**src/rtl/tnoc_arbiter_pkg.sv**
```systemverilog
`default_nettype none
// ============================================================================
//  Module      : tnoc_arbiter_pkg
//  Description : Shared state encoding and round-robin selector for the
//                tnoc packet arbiters.
//  Revision    : 1.0 - initial release
// ============================================================================
package tnoc_arbiter_pkg;

    localparam int c_MAX_REQUESTS = 32;

    typedef enum logic [0:0] {
        IDLE   = 1'b0,
        LOCKED = 1'b1
    } tnoc_wrr_state_e;

    // One-hot pick of the first set request at or after pointer, wrapping
    // modulo requests. Vectors are sized to the largest supported arbiter.
    function automatic logic [c_MAX_REQUESTS-1:0] rr_select(
        input logic [c_MAX_REQUESTS-1:0] request,
        input int unsigned               pointer,
        input int unsigned               requests
    );
        logic [c_MAX_REQUESTS-1:0] grant;
        logic                      found;
        int unsigned               idx;
        grant = '0;
        found = 1'b0;
        for (int unsigned k = 0; k < c_MAX_REQUESTS; k++) begin
            idx = pointer + k;
            if (idx >= requests) begin
                idx = idx - requests;
            end
            if (!found && (k < requests) && (idx < requests) && request[idx[4:0]]) begin
                grant[idx[4:0]] = 1'b1;
                found           = 1'b1;
            end
        end
        return grant;
    endfunction

endpackage
`default_nettype wire

```
**src/rtl/tnoc_wrr_credit_counter.sv**
```systemverilog
`default_nettype none
// ============================================================================
//  Module      : tnoc_wrr_credit_counter
//  Description : Per-requester credit counter: loads max(weight,1) on reset
//                and reload, decrements on grant, flags exhaustion.
//  Revision    : 1.0 - initial release
// ============================================================================
module tnoc_wrr_credit_counter #(
    parameter int WEIGHT_WIDTH = 4
) (
    input  logic                    clk,
    input  logic                    rst,
    input  logic [WEIGHT_WIDTH-1:0] i_weight,
    input  logic                    i_reload,
    input  logic                    i_decrement,
    output logic                    o_zero
);

    logic [WEIGHT_WIDTH-1:0] r_credit;
    logic [WEIGHT_WIDTH-1:0] w_load_value;
    logic [WEIGHT_WIDTH-1:0] w_base;

    always_comb begin
        w_load_value = (i_weight == '0) ? WEIGHT_WIDTH'(1) : i_weight;
        // A reload and a grant in the same cycle charge the fresh credit.
        w_base       = i_reload ? w_load_value : r_credit;
    end

    always_ff @(posedge clk) begin
        if (rst) begin
            r_credit <= w_load_value;
        end else if (i_decrement) begin
            r_credit <= w_base - WEIGHT_WIDTH'(1);
        end else if (i_reload) begin
            r_credit <= w_base;
        end
    end

    assign o_zero = (r_credit == '0);

endmodule
`default_nettype wire

```
**src/rtl/tnoc_packet_wrr_arbiter.sv**
```systemverilog
`default_nettype none
// ============================================================================
//  Module      : tnoc_packet_wrr_arbiter
//  Description : Packet-level weighted round-robin arbiter; grant is locked
//                from head to tail flit. Optional per-requester grant
//                counters with TNOC_PACKET_WRR_ARBITER_STATS_EN.
//  Revision    : 1.0 - initial release
// ============================================================================
module tnoc_packet_wrr_arbiter
    import tnoc_arbiter_pkg::*;
#(
    parameter int REQUESTS     = 4,
    parameter int WEIGHT_WIDTH = 4,
    parameter int COUNT_WIDTH  = 16
) (
    input  logic                             clk,
    input  logic                             rst,
    input  logic [REQUESTS-1:0]              i_request,
    input  logic [REQUESTS-1:0]              i_free,
    input  logic [REQUESTS*WEIGHT_WIDTH-1:0] i_weight,
    output logic [REQUESTS-1:0]              o_grant,
    output logic                             o_busy
`ifdef TNOC_PACKET_WRR_ARBITER_STATS_EN
    ,
    output logic [REQUESTS*COUNT_WIDTH-1:0]  o_grant_count
`endif
);

    localparam int c_PTR_WIDTH = $clog2(REQUESTS);

    tnoc_wrr_state_e           r_state;
    logic [c_PTR_WIDTH-1:0]    r_pointer;
    logic [c_PTR_WIDTH-1:0]    r_owner;
    logic [REQUESTS-1:0]       r_grant;

    logic [REQUESTS-1:0]       w_credit_zero;
    logic [REQUESTS-1:0]       w_eligible;
    logic [REQUESTS-1:0]       w_winner;
    logic                      w_reload;
    logic [c_MAX_REQUESTS-1:0] w_select;
    logic [c_PTR_WIDTH-1:0]    w_winner_idx;

    function automatic logic [c_PTR_WIDTH-1:0] ptr_next(input logic [c_PTR_WIDTH-1:0] idx);
        return (idx == c_PTR_WIDTH'(REQUESTS - 1)) ? '0 : idx + c_PTR_WIDTH'(1);
    endfunction

    if (REQUESTS < 2) begin : g_requests_invalid
    end
    if (COUNT_WIDTH < 1) begin : g_count_width_invalid
    end

    always_comb begin
        w_eligible = i_request & ~w_credit_zero;
        w_reload   = 1'b0;
        // Everyone still asking is out of credit: start a new round now.
        if ((r_state == IDLE) && !rst && (w_eligible == '0) && (i_request != '0)) begin
            w_reload   = 1'b1;
            w_eligible = i_request;
        end
        w_select = rr_select(c_MAX_REQUESTS'(w_eligible), 32'(r_pointer), REQUESTS);
        w_winner = ((r_state == IDLE) && !rst) ? w_select[REQUESTS-1:0] : '0;
        w_winner_idx = '0;
        for (int k = 0; k < c_MAX_REQUESTS; k++) begin
            if (w_select[k]) begin
                w_winner_idx = c_PTR_WIDTH'(k);
            end
        end
    end

    for (genvar j = 0; j < REQUESTS; j++) begin : g_credit
        tnoc_wrr_credit_counter #(
            .WEIGHT_WIDTH (WEIGHT_WIDTH)
        ) u_credit (
            .clk         (clk),
            .rst         (rst),
            .i_weight    (i_weight[j*WEIGHT_WIDTH +: WEIGHT_WIDTH]),
            .i_reload    (w_reload),
            .i_decrement (w_winner[j]),
            .o_zero      (w_credit_zero[j])
        );
    end

    always_ff @(posedge clk) begin
        if (rst) begin
            r_state   <= IDLE;
            r_pointer <= '0;
            r_owner   <= '0;
            r_grant   <= '0;
        end else begin
            case (r_state)
                IDLE: begin
                    if (w_winner != '0) begin
                        if ((i_free & w_winner) != '0) begin
                            r_pointer <= ptr_next(w_winner_idx);
                        end else begin
                            r_state <= LOCKED;
                            r_grant <= w_winner;
                            r_owner <= w_winner_idx;
                        end
                    end
                end
                LOCKED: begin
                    if ((i_free & r_grant) != '0) begin
                        r_state   <= IDLE;
                        r_grant   <= '0;
                        r_pointer <= ptr_next(r_owner);
                    end
                end
                default: begin
                    r_state <= IDLE;
                end
            endcase
        end
    end

    assign o_grant = rst ? '0 : ((r_state == LOCKED) ? r_grant : w_winner);
    assign o_busy  = (r_state == LOCKED);

`ifdef TNOC_PACKET_WRR_ARBITER_STATS_EN
    for (genvar j = 0; j < REQUESTS; j++) begin : g_stats
        logic [COUNT_WIDTH-1:0] r_count;
        always_ff @(posedge clk) begin
            if (rst) begin
                r_count <= '0;
            end else if (w_winner[j] && (r_count != '1)) begin
                r_count <= r_count + COUNT_WIDTH'(1);
            end
        end
        assign o_grant_count[j*COUNT_WIDTH +: COUNT_WIDTH] = r_count;
    end
`endif

endmodule
`default_nettype wire
```
**config.mk**
```make
export PLATFORM = ihp-sg13g2
export DESIGN_NAME = tnoc_packet_wrr_arbiter
export DESIGN_NICKNAME = d
export VERILOG_FILES = /design/src/rtl/tnoc_arbiter_pkg.sv /design/src/rtl/tnoc_wrr_credit_counter.sv /design/src/rtl/tnoc_packet_wrr_arbiter.sv
export SDC_FILE = /design/constraint.sdc
export NUM_CORES = 1
export LEC_CHECK = 0
export ABC_CLOCK_PERIOD_IN_PS = 6200
export BUFFER_PORTS_ARGS = -buffer_cell sg13g2_buf_2
export CAP_MARGIN = 20
export CORE_MARGIN = 20
export CORE_UTILIZATION = 45
export CTS_CLUSTER_SIZE = 7
export DETAILED_ROUTE_END_ITERATION = 12
export GPL_TIMING_DRIVEN = 1
export PLACE_DENSITY = 0.64
export SYNTH_ARGS = -nofsm -noshare
export SYNTH_HDL_FRONTEND = slang
export SYNTH_HIERARCHICAL = 1
export SYNTH_SLANG_ARGS = --single-unit
```
**constraint.sdc**
```tcl
create_clock -name clk -period 6.2 [get_ports clk]
set_input_delay 1.24 -clock clk [delete_from_list [all_inputs] [get_ports clk]]
set_output_delay 1.24 -clock clk [all_outputs]
set_load 0.05 [all_outputs]
```
Word level (Yosys, flattened, before mapping)
Index checks and enable logic that the tools add are counted.

storage, ports and cells
  register bits = 25
  bits of input ports = 26
  output and inout port bits = 5
  logic and storage cells = 187

cells by class
  add/sub/neg operators = 13
  order comparisons = 16
  equal/unequal tests = 6
  mux-type cells = 97
  bitwise operators = 9
  reductions and logical operators = 38

operators with widths
  operator             count
  $mux 32              8
  $lt 32x3->1 const B  4
  $mux 4               27
  $or 32x32->32        3
  $mux 2               35
  $logic_not 4->1      9
  $lt 5x6->1 const B   4
  $bmux 1 s5           4
  $demux 1 s5          4
  $ge 5x1->1 const B   4
  $mux 1               16
  $reduce_bool 4->1    4
  $sub 4x1->4 const B  4
  $logic_and 1x1->1    14
  $and 4x4->4          3
  $reduce_bool 3->1    4
  $sub 3x3->4 const B  3
  $ge 3x3->1 const B   3
  $reduce_and 3->1     3
  $pmux 4 s2           1
  $add 2x2->3 const B  2
  $ne 2x1->1 const B   3
  $add 2x1->2 const B  2
  $eq 2x2->1 const B   2
  other kinds (9)      13

Logic depth before layout (Yosys ltp)
Gate-level depths: netlist of run 1.

  word-level depth = 59
  depth in mapped cells = 13

Hierarchy
Netlist of run 1, hierarchy kept.

by module, submodules not included
  module                   instances  cells an instance  area an instance (um^2)  seq. area each (um^2)
  tnoc_wrr_credit_counter  4          49                 631.3                    196.0
  tnoc_packet_wrr_arbiter  1          175                2135.3                   440.9

Worst setup path before layout of run 1
Ideal clock, no wire load.

  path kind = input-to-output
  start = input rst
  end = output o_grant[2]
  data arrival time = 2.526 ns
  data required time = 4.960 ns
  slack = 2.434 ns
  stages = 8
  path buffers = 0
  cell sequence = nor2_2 nand4_1 a21o_1 a221oi_1 a21oi_1 nor4_1 a21o_1 a21o_1

on the way
  cells in the longest elaborated chain, start to end = 24

ends and longest elaborated chain
  element                          RTL line                                                      RTL
  from (decl)                      tnoc_packet_wrr_arbiter.sv:17                                 input logic rst,
  $logic_not 1->1 *                tnoc_packet_wrr_arbiter.sv:56, tnoc_packet_wrr_arbiter.sv:61
  $logic_and 1x1->1 *              tnoc_packet_wrr_arbiter.sv:56, tnoc_packet_wrr_arbiter.sv:61
  $logic_and 1x1->1 (2 in series)  tnoc_packet_wrr_arbiter.sv:56                                 if ((r_state == IDLE) && !rst && (w_eligible == '0) && (i_request != '0)) begin
  $mux 4                           tnoc_packet_wrr_arbiter.sv:56
  $bmux 1 s5                       tnoc_arbiter_pkg.sv:34                                        if (!found && (k < requests) && (idx < requests) && request[idx[4:0]]) begin
  $mux 1 (implied by the code)     tnoc_arbiter_pkg.sv:34
  $logic_and 1x1->1                tnoc_arbiter_pkg.sv:34
  $mux 1                           tnoc_arbiter_pkg.sv:34
  [5 not listed]                   --
  $logic_and 1x1->1 (2 in series)  tnoc_arbiter_pkg.sv:34
  $mux 1                           tnoc_arbiter_pkg.sv:34
  $logic_not 1->1                  tnoc_arbiter_pkg.sv:34
  $logic_and 1x1->1 (2 in series)  tnoc_arbiter_pkg.sv:34
  $mux 32                          tnoc_arbiter_pkg.sv:34
  $mux 4 *                         tnoc_packet_wrr_arbiter.sv:61                                 w_winner = ((r_state == IDLE) && !rst) ? w_select[REQUESTS-1:0] : '0;
  net w_winner[2]                  tnoc_packet_wrr_arbiter.sv:38                                 logic [REQUESTS-1:0] w_winner;
  $mux 4 * (2 in series)           tnoc_packet_wrr_arbiter.sv:116                                assign o_grant = rst ? '0 : ((r_state == LOCKED) ? r_grant : w_winner);
  to (decl)                        tnoc_packet_wrr_arbiter.sv:21                                 output logic [REQUESTS-1:0] o_grant,

The timed path passes the listed nets; every way through them passes the cells marked *. The select of a mux whose other input is x is not followed.

Worst setup path in the final report of run 1
  start = input rst
  end = output o_grant[0]

The elaborated chain is that of the path after synthesis.

==> metrics.txt, run 1 <==
Slew @ Worst Pin=0.710 ns; Logic pwr share=44.7%; NetSw=0.233 mW; unrepaired setup endpoints after global routing=false; Max rail drop VDD=0.957 mV; worst hold path class=register to register; Max-Cap Viols=0; cts repair resizes=0; synth top area cells=dfrbpq_1 (26%), o21ai_1 (6.6%), a21oi_1 (5.8%), nor2_1 (4.7%), mux2_1 (4.7%); Reg power frac=about 45%; worst path cell trace=buf_2 -> nor2_2 -> buf_1 -> nand4_1 -> a21o_1 -> a221oi_1 -> a21oi_1 -> nor4_1 -> a21o_1 -> a21o_1 -> buf_2; total track usage=6.44%; Avg Cell Area, Syn=about 13 µm²; setup TNS=0 ns; Die Wd=142 µm; ant diodes=0; Slew Limit Headroom=71.7%; Metal2 wire length=4.85 mm; Leak=~310 nW; fin. max-slew vios=0; Setup crit start kind=input port; Total Nets Final=459; IO Port Bufs=30; Buf/Inv on CP=3; most frequent CP cell=a21o_1; Metal3 WL=around 4.3 mm; Cells after Synth=371; DR pass1 iterations=4; Slowest Stage Delay on Critical Path=0.26 ns; Mapped Area=4660 µm²; Final setup violation count=0; Total Die Area=slightly above 20,000 µm²; crit path max fanout=8; vias per inst=6.35; Clk network pwr share=10.7%; YS warnings=7; postcts setup bufs=0; GP Congestion=0.487; top cell type's share of synthesized area=26.3%; Seq cells post-synth=25; vias in the first global route=2,672; critical path arrival=approximately 3.1 ns; Vias=between 2,000 and 3,000; DRT iter0 DRCs=about 200; first-pass GRT wire length=roughly 15 mm; area grow syn2layout=9.46%; DRC viols=0; Core Area=9950 µm²; sequential share of the synthesized area=26.3%; clock sink count=25; CP Capture Type=output port; Routed Metal4 length=around 270 µm; Hold-fix buffers, CTS=0; FMAX=approximately 230 MHz; Top Ports=31; cell accounting for the most synthesized area=dfrbpq_1; initial core utilization=46.8%; share of layout cells above drive strength 1=about 9.0%; Power Dens Cells=127 nW/µm²; outcome=finished, final reports clean; Final Routed Wirelength=9.39 mm; WL per Instance=21.6 µm; Critical-path top delay cell=nand4_1; CTS H-tree lvls=2; largest net degree at the start of global routing=9; initial antenna violation count=0; final hold vios=0; Commonest cells post-synth=o21ai_1 (34), a21oi_1 (30), nor2_1 (30), dfrbpq_1 (25), inv_1 (24); Internal=0.414 mW; Rows=26; CTS tree=done; Inserted Clock Buffers=5; Unique masters post-synth=33; Root Driver=buf_4; # Taps=0; fin crit period=4.34 ns; CP top delay family=compound AO/OA/AOI/OAI gates; pins over their fanout limit=0; Period Utilization, post-route=70.0%; Clock Skews=0.00210 ns; most frequent cell after synthesis=o21ai_1; CP Class=input port to output port; maximum clock path buffer count=2; total grt overflow=0; worst skew pair latency=approximately 0.19 ns; antenna viol nets, final=0; clock-pin slew on the worst setup and hold paths=0.05 ns; Sw Ratio=between 30% and 40%; height of the die=~140 µm; hpwl dp=7.63 mm; final core utilization=51.3%; CP required=just under 5 ns; dominant synthesized flop cell=dfrbpq_1
routing by layer:
metal	global-route usage, %	up-vias	part of all wire, %
Metal1	-	1464	-
Metal2	16.1	1239	52
Metal3	10.4	51	46
Metal4	0	0	2.8
Metal5	0	-	0
power groups by stage:
| stage | sequential, mW | combinational [mW] | clock [mW] |
|---|---|---|---|
| floorplan | 0.289 | 0.227 | 0 |
| global placement | 0.292 | 0.285 | 0 |
| detailed placement | 0.292 | 0.284 | 0 |
| CTS | 0.289 | 0.285 | 0.0723 |
| global route | 0.292 | 0.318 | 0.0764 |
| finish | 0.289 | 0.289 | 0.0690 |
final cells by class:
type	count	area [µm²]
clock inverter	3	16.3
tie	25	181
sequential	25	1220
fill	631	4850
timing repair buffer	48	403
inverter	24	131
clock buffer	5	72.6
multi-input combinational	304	3070
worst reg2reg max path, stage delays in order (launching register included):
cell and delay [ns]:
dfrbpq_1 0.22, nor4_1 0.51, nand2b_2 0.27, nand3_1 0.18, nor4_1 0.54, buf_1 0.27, buf_1 0.16, buf_1 0.19
nand2b_1 0.09, o21ai_1 0.13, nand3_1 0.12, mux2_1 0.16
final timing paths:
| kind | slack (ns) | start | to | cells past startpoint |
|---|---|---|---|---|
| worst max-delay path | 1.86 | rst | o_grant[0] | 11 |
| worst min-delay path | 0.30 | r_owner[1] | r_owner[1] | 2 |
| worst max register to register | 3.26 | g_credit[2].u_credit/r_credit[1] | g_credit[2].u_credit/r_credit[3] | 11 |
| worst min register to register | 0.30 | r_owner[1] | r_owner[1] | 2 |
state kept, by name (all words and copies together) (netlist names):
register and cells:
r_pointer 2, r_owner 2, o_busy 1, r_grant 4
g_credit.u_credit/r_credit 16
logic make-up (layout without fill, tap and decap cells):
family,after synthesis,in the layout,synth area share (%)
flops,25,25,26.3
mux,12,12,4.67
other cells,5,25,0.779
xor+xnor,5,5,1.56
simple gates,179,179,35.3
buf+inv,37,80,7.01
compound gates,108,108,24.4
through the flow:
| step | power (mW) | area, µm² | setup WS, ns | hold WS, ns | cells |
|---|---|---|---|---|---|
| 5_1_grt | 0.686 | 5100 | 1.78 | 0.317 | 434 |
| 4_1_cts | 0.646 | 5100 | 1.91 | 0.304 | 434 |
| 6_report | 0.647 | 5100 | 1.86 | 0.300 | 434 |
| 3_3_place_gp | 0.577 | 5010 | 1.97 | 0.283 | 426 |
| 3_5_place_dp | 0.576 | 5010 | 1.92 | 0.290 | 426 |
| 2_1_floorplan | 0.516 | 4810 | 2.43 | 0.272 | 391 |
layout by cell type, fill, tap and decap left out, drive strengths merged:
cell and instances:
and4 3, xnor2 4, inv 27, a221oi 14, buf 53, o21ai 34, nand2 18, nor2 31
or4 2, tiehi 25, nand3 12, mux2 12, and3 4, or3 1, a21o 14, and2 8
or2 17, nand4 6, dfrbpq 25, xor2 1, nor4 16, a21oi 31, nor2b 11, nor3 24
nand2b 24, a22oi 15, nand3b 2
(Power assumes the default switching activity.)
==> run 2, diff against run 1 <==
--- a/config.mk
+++ b/config.mk
@@ -5,7 +5,7 @@
 export SDC_FILE = /design/constraint.sdc
 export NUM_CORES = 1
 export LEC_CHECK = 0
-export ABC_CLOCK_PERIOD_IN_PS = 6200
+export ABC_CLOCK_PERIOD_IN_PS = 4300
 export BUFFER_PORTS_ARGS = -buffer_cell sg13g2_buf_2
 export CAP_MARGIN = 20
 export CORE_MARGIN = 20
==> constraint.sdc (replaced) <==
create_clock -name clk -period 4.3 [get_ports clk]
set_input_delay 0.86 -clock clk [delete_from_list [all_inputs] [get_ports clk]]
set_output_delay 0.86 -clock clk [all_outputs]
set_load 0.05 [all_outputs]
==> metrics.txt, run 2 (same netlist as run 1, synthesis figures left out) <==
outcome=finished, final reports clean (unchanged); Worst Hold Launch=r_owner[1] (unchanged); Setup crit start kind=input port (unchanged); CTS H-tree lvls=2 (unchanged); clock sink count=25 (unchanged); CP required=3.44 ns (was 4.96 ns); antenna viol nets, final=0 (unchanged); Slew @ Worst Pin=0.700 ns (was 0.710 ns); Vias=2,862 (was 2,754); IO Port Bufs=30 (unchanged); WL per Instance=22.4 µm (was 21.6 µm); crit path max fanout=8 (unchanged); clock-pin slew on the worst setup and hold paths=0.05 ns (about the same); largest registers=g_credit.u_credit/r_credit x16, r_grant x4 (unchanged); Total Die Area=20,100 µm² (unchanged); setup TNS=0 ns (unchanged); initial core utilization=46.8% (unchanged); Root Driver=buf_4 (unchanged); vias in the first global route=2,779 (was 2,672); Max rail drop VDD=1.23 mV (was 0.957 mV); postcts setup bufs=0 (unchanged); largest net degree at the start of global routing=9 (unchanged); share of layout cells above drive strength 1=8.92% (was 8.99%); GP Congestion=0.489 (was 0.487); FMAX=278 MHz; Core Area=9950 µm² (unchanged); commonest non-fill, non-tap cell in the layout=o21ai_1 (unchanged); fin crit period=between 3 and 4 ns; Rows=26 (unchanged); Power Dens Cells=183 nW/µm² (was 127 nW/µm²); Total Nets Final=462 (was 459); r2r endpoint=g_credit[0].u_credit/r_credit[1] (was g_credit[2].u_credit/r_credit[3]); ant diodes=0 (unchanged); Critical-path top delay cell=nand4_1 (unchanged); CP Capture Type=output port (unchanged); critical path startpoint=rst (unchanged); total grt overflow=0 (unchanged); Period Utilization, post-route=between 80% and 90%; height of the die=142 µm (unchanged); final core utilization=51.5% (was 51.3%); DR pass1 iterations=4 (unchanged); vias per inst=6.55 (was 6.35); Biggest register=g_credit.u_credit/r_credit (unchanged); Final setup violation count=0 (unchanged); cts repair resizes=0 (unchanged); worst path cell trace=buf_2 -> nor2_2 -> buf_1 -> nand4_1 -> a21o_1 -> a221oi_1 -> a21oi_1 -> nor4_1 -> a21o_1 -> a21o_1 -> buf_2 (unchanged); fin. max-slew vios=0 (unchanged); pins over their fanout limit=0 (unchanged); setup ws final=0.708 ns (was 1.86 ns); DRT iter0 DRCs=177 (was 204); Final Routed Wirelength=9.79 mm (was 9.39 mm); Die Wd=142 µm (unchanged); worst skew pair latency=0.20 ns (was 0.19 ns); R2R depth=12 (was 11); Top Ports=31 (unchanged); first-pass GRT wire length=16.2 mm (was 15.3 mm); final hold vios=0 (unchanged); area grow syn2layout=9.93% (was 9.46%); Worst setup endpoint=o_grant[0] (unchanged); DRC viols=0 (unchanged); total track usage=6.82% (was 6.44%); pre-CTS setup slack=0.748 ns (was 1.92 ns); commonest non-fill, non-tap cells in the layout=o21ai_1 (34), a21oi_1 (30), nor2_1 (30), buf_2 (30), inv_1 (27) (unchanged); initial antenna violation count=0 (unchanged); hpwl dp=7.85 mm (was 7.63 mm); unrepaired setup endpoints after global routing=false (unchanged); Inserted Clock Buffers=5 (unchanged); worst hold path class=register to register (unchanged); most frequent CP cell=a21o_1 (unchanged); Slowest Stage Delay on Critical Path=0.29 ns (was 0.26 ns); Clock Skews=0.00390 ns (was 0.00210 ns); Hold-fix buffers, CTS=0 (unchanged); max reg flops=16 (unchanged); worst reg2reg path startpoint=g_credit[3].u_credit/r_credit[1] (was g_credit[2].u_credit/r_credit[1]); maximum clock path buffer count=2 (unchanged); # Taps=0 (unchanged); Slew Limit Headroom=72.1% (was 71.7%); CTS tree=done (unchanged); CP Class=input port to output port (unchanged); reg-to-reg slack, setup=1.61 ns (was 3.26 ns); WHS=0.300 ns (about the same); Leak=314 nW (about the same); Max-Cap Viols=0 (unchanged); critical path arrival=2.73 ns (was 3.10 ns)
run 2: cell types whose count changed in the layout (fill, tap and decap cells not counted), sizes merged:
cell / previous run / this run
buf: 53 / 56
run 2: report_power, final:
group	internal [mW]	total, mW	switching, mW
Sequential	0.382	0.416	0.0342
Combinational	0.170	0.421	0.251
Clock	0.0452	0.0989	0.0535
run 2: final cells by class:
type	instances	area, µm²
Clock buffer	5	72.6
Clock inverter	3	16.3
Fill cell	622	4830
Inverter	24	131
Multi-Input combinational cell	304	3070
Sequential cell	25	1220
Tie cell	25	181
Timing Repair Buffer	51	425
run 2: worst max-delay path, delay by kind of cell:
family	cells	cell delay [ns]
AO/OA/AOI/OAI	5	0.89
buffers and inverters	3	0.41
AND/OR/NAND/NOR	3	0.58
run 2: per-layer routing:
| metal | vias to the layer above | GRT usage [%] | share of wire, % | wire (µm) |
|---|---|---|---|---|
| Metal5 | - | 0 | 0.16 | 16 |
| Metal1 | 1472 | - | - | - |
| Metal3 | 77 | 11.0 | 45 | 4370 |
| Metal4 | 4 | 0 | 3.5 | 339 |
| Metal2 | 1309 | 17.0 | 52 | 5060 |
run 2: through the flow:
step                power [mW]  cells  area, µm²
floorplan                0.744    391       4810
global placement         0.835    429       5030
detailed placement       0.833    429       5030
CTS                      0.934    437       5120
global route             0.996    437       5120
finish                   0.936    437       5120
run 2: how the worst min path moves through the flow:
stage                      end  slack (ns)  cells after the start
finish              r_owner[1]        0.30                      2
global placement    r_owner[1]        0.28                      2
global route        r_owner[1]        0.33                      2
floorplan           r_owner[1]        0.27                      2
CTS                 r_owner[1]        0.30                      2
detailed placement  r_owner[1]        0.29                      2
==> run 3, diff against run 2 <==
--- a/config.mk
+++ b/config.mk
@@ -5,7 +5,7 @@
 export SDC_FILE = /design/constraint.sdc
 export NUM_CORES = 1
 export LEC_CHECK = 0
-export ABC_CLOCK_PERIOD_IN_PS = 4300
+export ABC_CLOCK_PERIOD_IN_PS = 3150
 export BUFFER_PORTS_ARGS = -buffer_cell sg13g2_buf_2
 export CAP_MARGIN = 20
 export CORE_MARGIN = 20
@@ -13,7 +13,7 @@
 export CTS_CLUSTER_SIZE = 7
 export DETAILED_ROUTE_END_ITERATION = 12
 export GPL_TIMING_DRIVEN = 1
-export PLACE_DENSITY = 0.64
+export PLACE_DENSITY = 0.66
 export SYNTH_ARGS = -nofsm -noshare
 export SYNTH_HDL_FRONTEND = slang
 export SYNTH_HIERARCHICAL = 1
==> constraint.sdc (replaced) <==
create_clock -name clk -period 3.15 [get_ports clk]
set_input_delay 0.63 -clock clk [delete_from_list [all_inputs] [get_ports clk]]
set_output_delay 0.63 -clock clk [all_outputs]
set_load 0.05 [all_outputs]
==> metrics.txt, run 3 (same netlist as run 1, synthesis figures left out) <==
maximum clock path buffer count=2 (unchanged); height of the die=142 µm (unchanged); unrepaired setup endpoints after global routing=false (unchanged); hpwl dp=7.84 mm (was 7.85 mm); Core Area=9950 µm² (unchanged); initial antenna violation count=0 (unchanged); share of layout cells above drive strength 1=8.76% (was 8.92%); Slew Limit Headroom=77.4% (was 72.1%); FMAX=346 MHz; CP Class=input port to output port (unchanged); cts repair resizes=0 (unchanged); clock-pin slew on the worst setup and hold paths=0.05 ns (about the same); vias per inst=6.47 (was 6.55); antenna viol nets, final=0 (unchanged); commonest non-fill, non-tap cell in the layout=o21ai_1 (unchanged); pins over their fanout limit=0 (unchanged); Period Utilization, post-route=between 90% and 100%; Biggest register=g_credit.u_credit/r_credit (unchanged); Metal2 wire length=4.89 mm (was 5.06 mm); CP Capture Type=output port (unchanged); ant diodes=0 (unchanged); Hold EP=r_owner[1] (unchanged); outcome=finished, final reports clean (unchanged); clock sink count=25 (unchanged); pre-CTS setup slack=0.317 ns (was 0.748 ns); Root Driver=buf_4 (unchanged); Setup crit start kind=input port (unchanged); Rows=26 (unchanged); first-pass GRT wire length=16.2 mm (about the same); setup TNS=0 ns (unchanged); CTS H-tree lvls=2 (unchanged); final hold vios=0 (unchanged); DP Area=5090 µm² (was 5030 µm²); crit path max fanout=8 (unchanged); area grow syn2layout=11.2% (was 9.93%); Total Nets Final=470 (was 462); Final Routed Wirelength=9.74 mm (was 9.79 mm); worst hold path class=register to register (unchanged); Leak=312 nW (was 314 nW); Worst Hold Launch=r_owner[1] (unchanged); Critical-path top delay cell=nor4_1 (was nand4_1); fin crit period=2.89 ns; Tot Pwr=1.29 mW (was 0.936 mW); total track usage=6.81% (was 6.82%); critical path arrival=2.26 ns (was 2.73 ns); postcts setup bufs=0 (unchanged); Max rail drop VDD=3.52 mV (was 1.23 mV); CTS tree=done (unchanged); Vias=2,881 (was 2,862); CP top delay family=simple AND/OR/NAND/NOR gates (was compound AO/OA/AOI/OAI gates); Clock Skews=0.00305 ns (was 0.00390 ns); total grt overflow=0 (unchanged); fillers=625 (was 622); fin. max-slew vios=0 (unchanged); reg-to-reg slack, setup=0.57 ns (was 1.61 ns); Die Wd=142 µm (unchanged); WL per Instance=21.9 µm (was 22.4 µm); Max-Cap Viols=0 (unchanged); vias in the first global route=2,853 (was 2,779); GP Congestion=0.495 (was 0.489); Total Die Area=20,100 µm² (unchanged); Buf/Inv on CP=2 (was 3); post-route design area=5180 µm² (was 5120 µm²); Slowest Stage Delay on Critical Path=0.31 ns (was 0.29 ns); Metal3 WL=4.37 mm (about the same); DR pass1 iterations=4 (unchanged); DRC viols=0 (unchanged); worst path cell trace=buf_2 -> nand2b_1 -> nand4_1 -> a21oi_1 -> nor4_1 -> nor3_2 -> nor4_1 -> a21o_1 -> a21o_1 -> buf_2 (was buf_2 -> nor2_2 -> buf_1 -> nand4_1 -> a21o_1 -> a221oi_1 -> a21oi_1 -> nor4_1 -> a21o_1 -> a21o_1 -> buf_2); DRT iter0 DRCs=251 (was 177); IO Port Bufs=30 (unchanged); worst hold stages=2 (unchanged); R2R depth=12 (unchanged); commonest non-fill, non-tap cells in the layout=o21ai_1 (34), a21oi_1 (30), nor2_1 (30), buf_2 (30), buf_1 (29) (was o21ai_1 (34), a21oi_1 (30), nor2_1 (30), buf_2 (30), inv_1 (27)); Slew @ Worst Pin=0.565 ns (was 0.700 ns); max reg flops=16 (unchanged); largest registers=g_credit.u_credit/r_credit x16, r_grant x4 (unchanged); Inserted Clock Buffers=5 (unchanged); initial core utilization=46.8% (unchanged); worst skew pair latency=0.19 ns (was 0.20 ns); worst reg2reg path startpoint=g_credit[0].u_credit/r_credit[1] (was g_credit[3].u_credit/r_credit[1]); r2r endpoint=r_grant[2] (was g_credit[0].u_credit/r_credit[1]); setup ws final=0.260 ns (was 0.708 ns); Routed Metal4 length=478 µm (was 339 µm); CP required=2.52 ns (was 3.44 ns); Top Ports=31 (unchanged); Power Dens Cells=248 nW/µm² (was 183 nW/µm²); Final setup violation count=0 (unchanged); Hold-fix buffers, CTS=0 (unchanged); largest net degree at the start of global routing=9 (unchanged); # Taps=0 (unchanged)
## run 3: cell types whose count changed in the layout (fill, tap and decap cells not counted)
cell	delta
buf_1	+8
## run 3: worst max-delay path by stage
stage,start,to,slack [ns],cells past startpoint
CTS,g_credit[0].u_credit/r_credit[1],o_grant[0],0.24,10
finish,i_request[3],o_grant[2],0.26,10
floorplan,rst,g_credit[0].u_credit/r_credit[2],0.26,8
global placement,i_request[3],o_grant[0],0.35,10
detailed placement,i_request[3],o_grant[0],0.32,10
global route,g_credit[0].u_credit/r_credit[1],o_grant[0],0.05,10
## run 3: layout make-up
class / instances / area (µm²) / area share [%]
tie: 25 / 181 / 3.50
inverter: 24 / 131 / 2.52
clock inverter: 3 / 16.3 / 0.315
clock buffer: 5 / 72.6 / 1.40
timing repair buffer: 59 / 483 / 9.31
multi-input combinational: 304 / 3070 / 59.3
sequential: 25 / 1220 / 23.6
## run 3: metrics by stage
step | std cells | util (%) | hold WS, ns
CTS | 445 | 52.1 | 0.300
global placement | 437 | 51.2 | 0.287
floorplan | 391 | - | 0.272
global route | 445 | 52.1 | 0.316
detailed placement | 437 | 51.2 | 0.286
finish | 445 | 52.1 | 0.304
## run 3: worst reg2reg max path, stage delays in order, from the launching register on
cell	delay, ns
dfrbpq_1	0.22
nor4_1	0.31
nand2b_1	0.18
nand4_1	0.13
a21oi_1	0.27
buf_1	0.16
a21o_1	0.08
a221oi_1	0.08
buf_1	0.13
a22oi_1	0.10
and4_1	0.27
nand3_1	0.32
mux2_1	0.21
## run 3: power breakdown
part / internal, mW / total [mW] / switching [mW]
combinational: 0.236 / 0.583 / 0.347
sequential: 0.522 / 0.569 / 0.0468
clock: 0.0617 / 0.135 / 0.0735
total: 0.819 / 1.29 / 0.467
## run 3: metal layers
layer / part of all wire, % / global-route usage [%]
Metal2: 50 / 17.4
Metal5: 0 / 0
Metal3: 45 / 10.6
Metal4: 4.9 / 0.0943
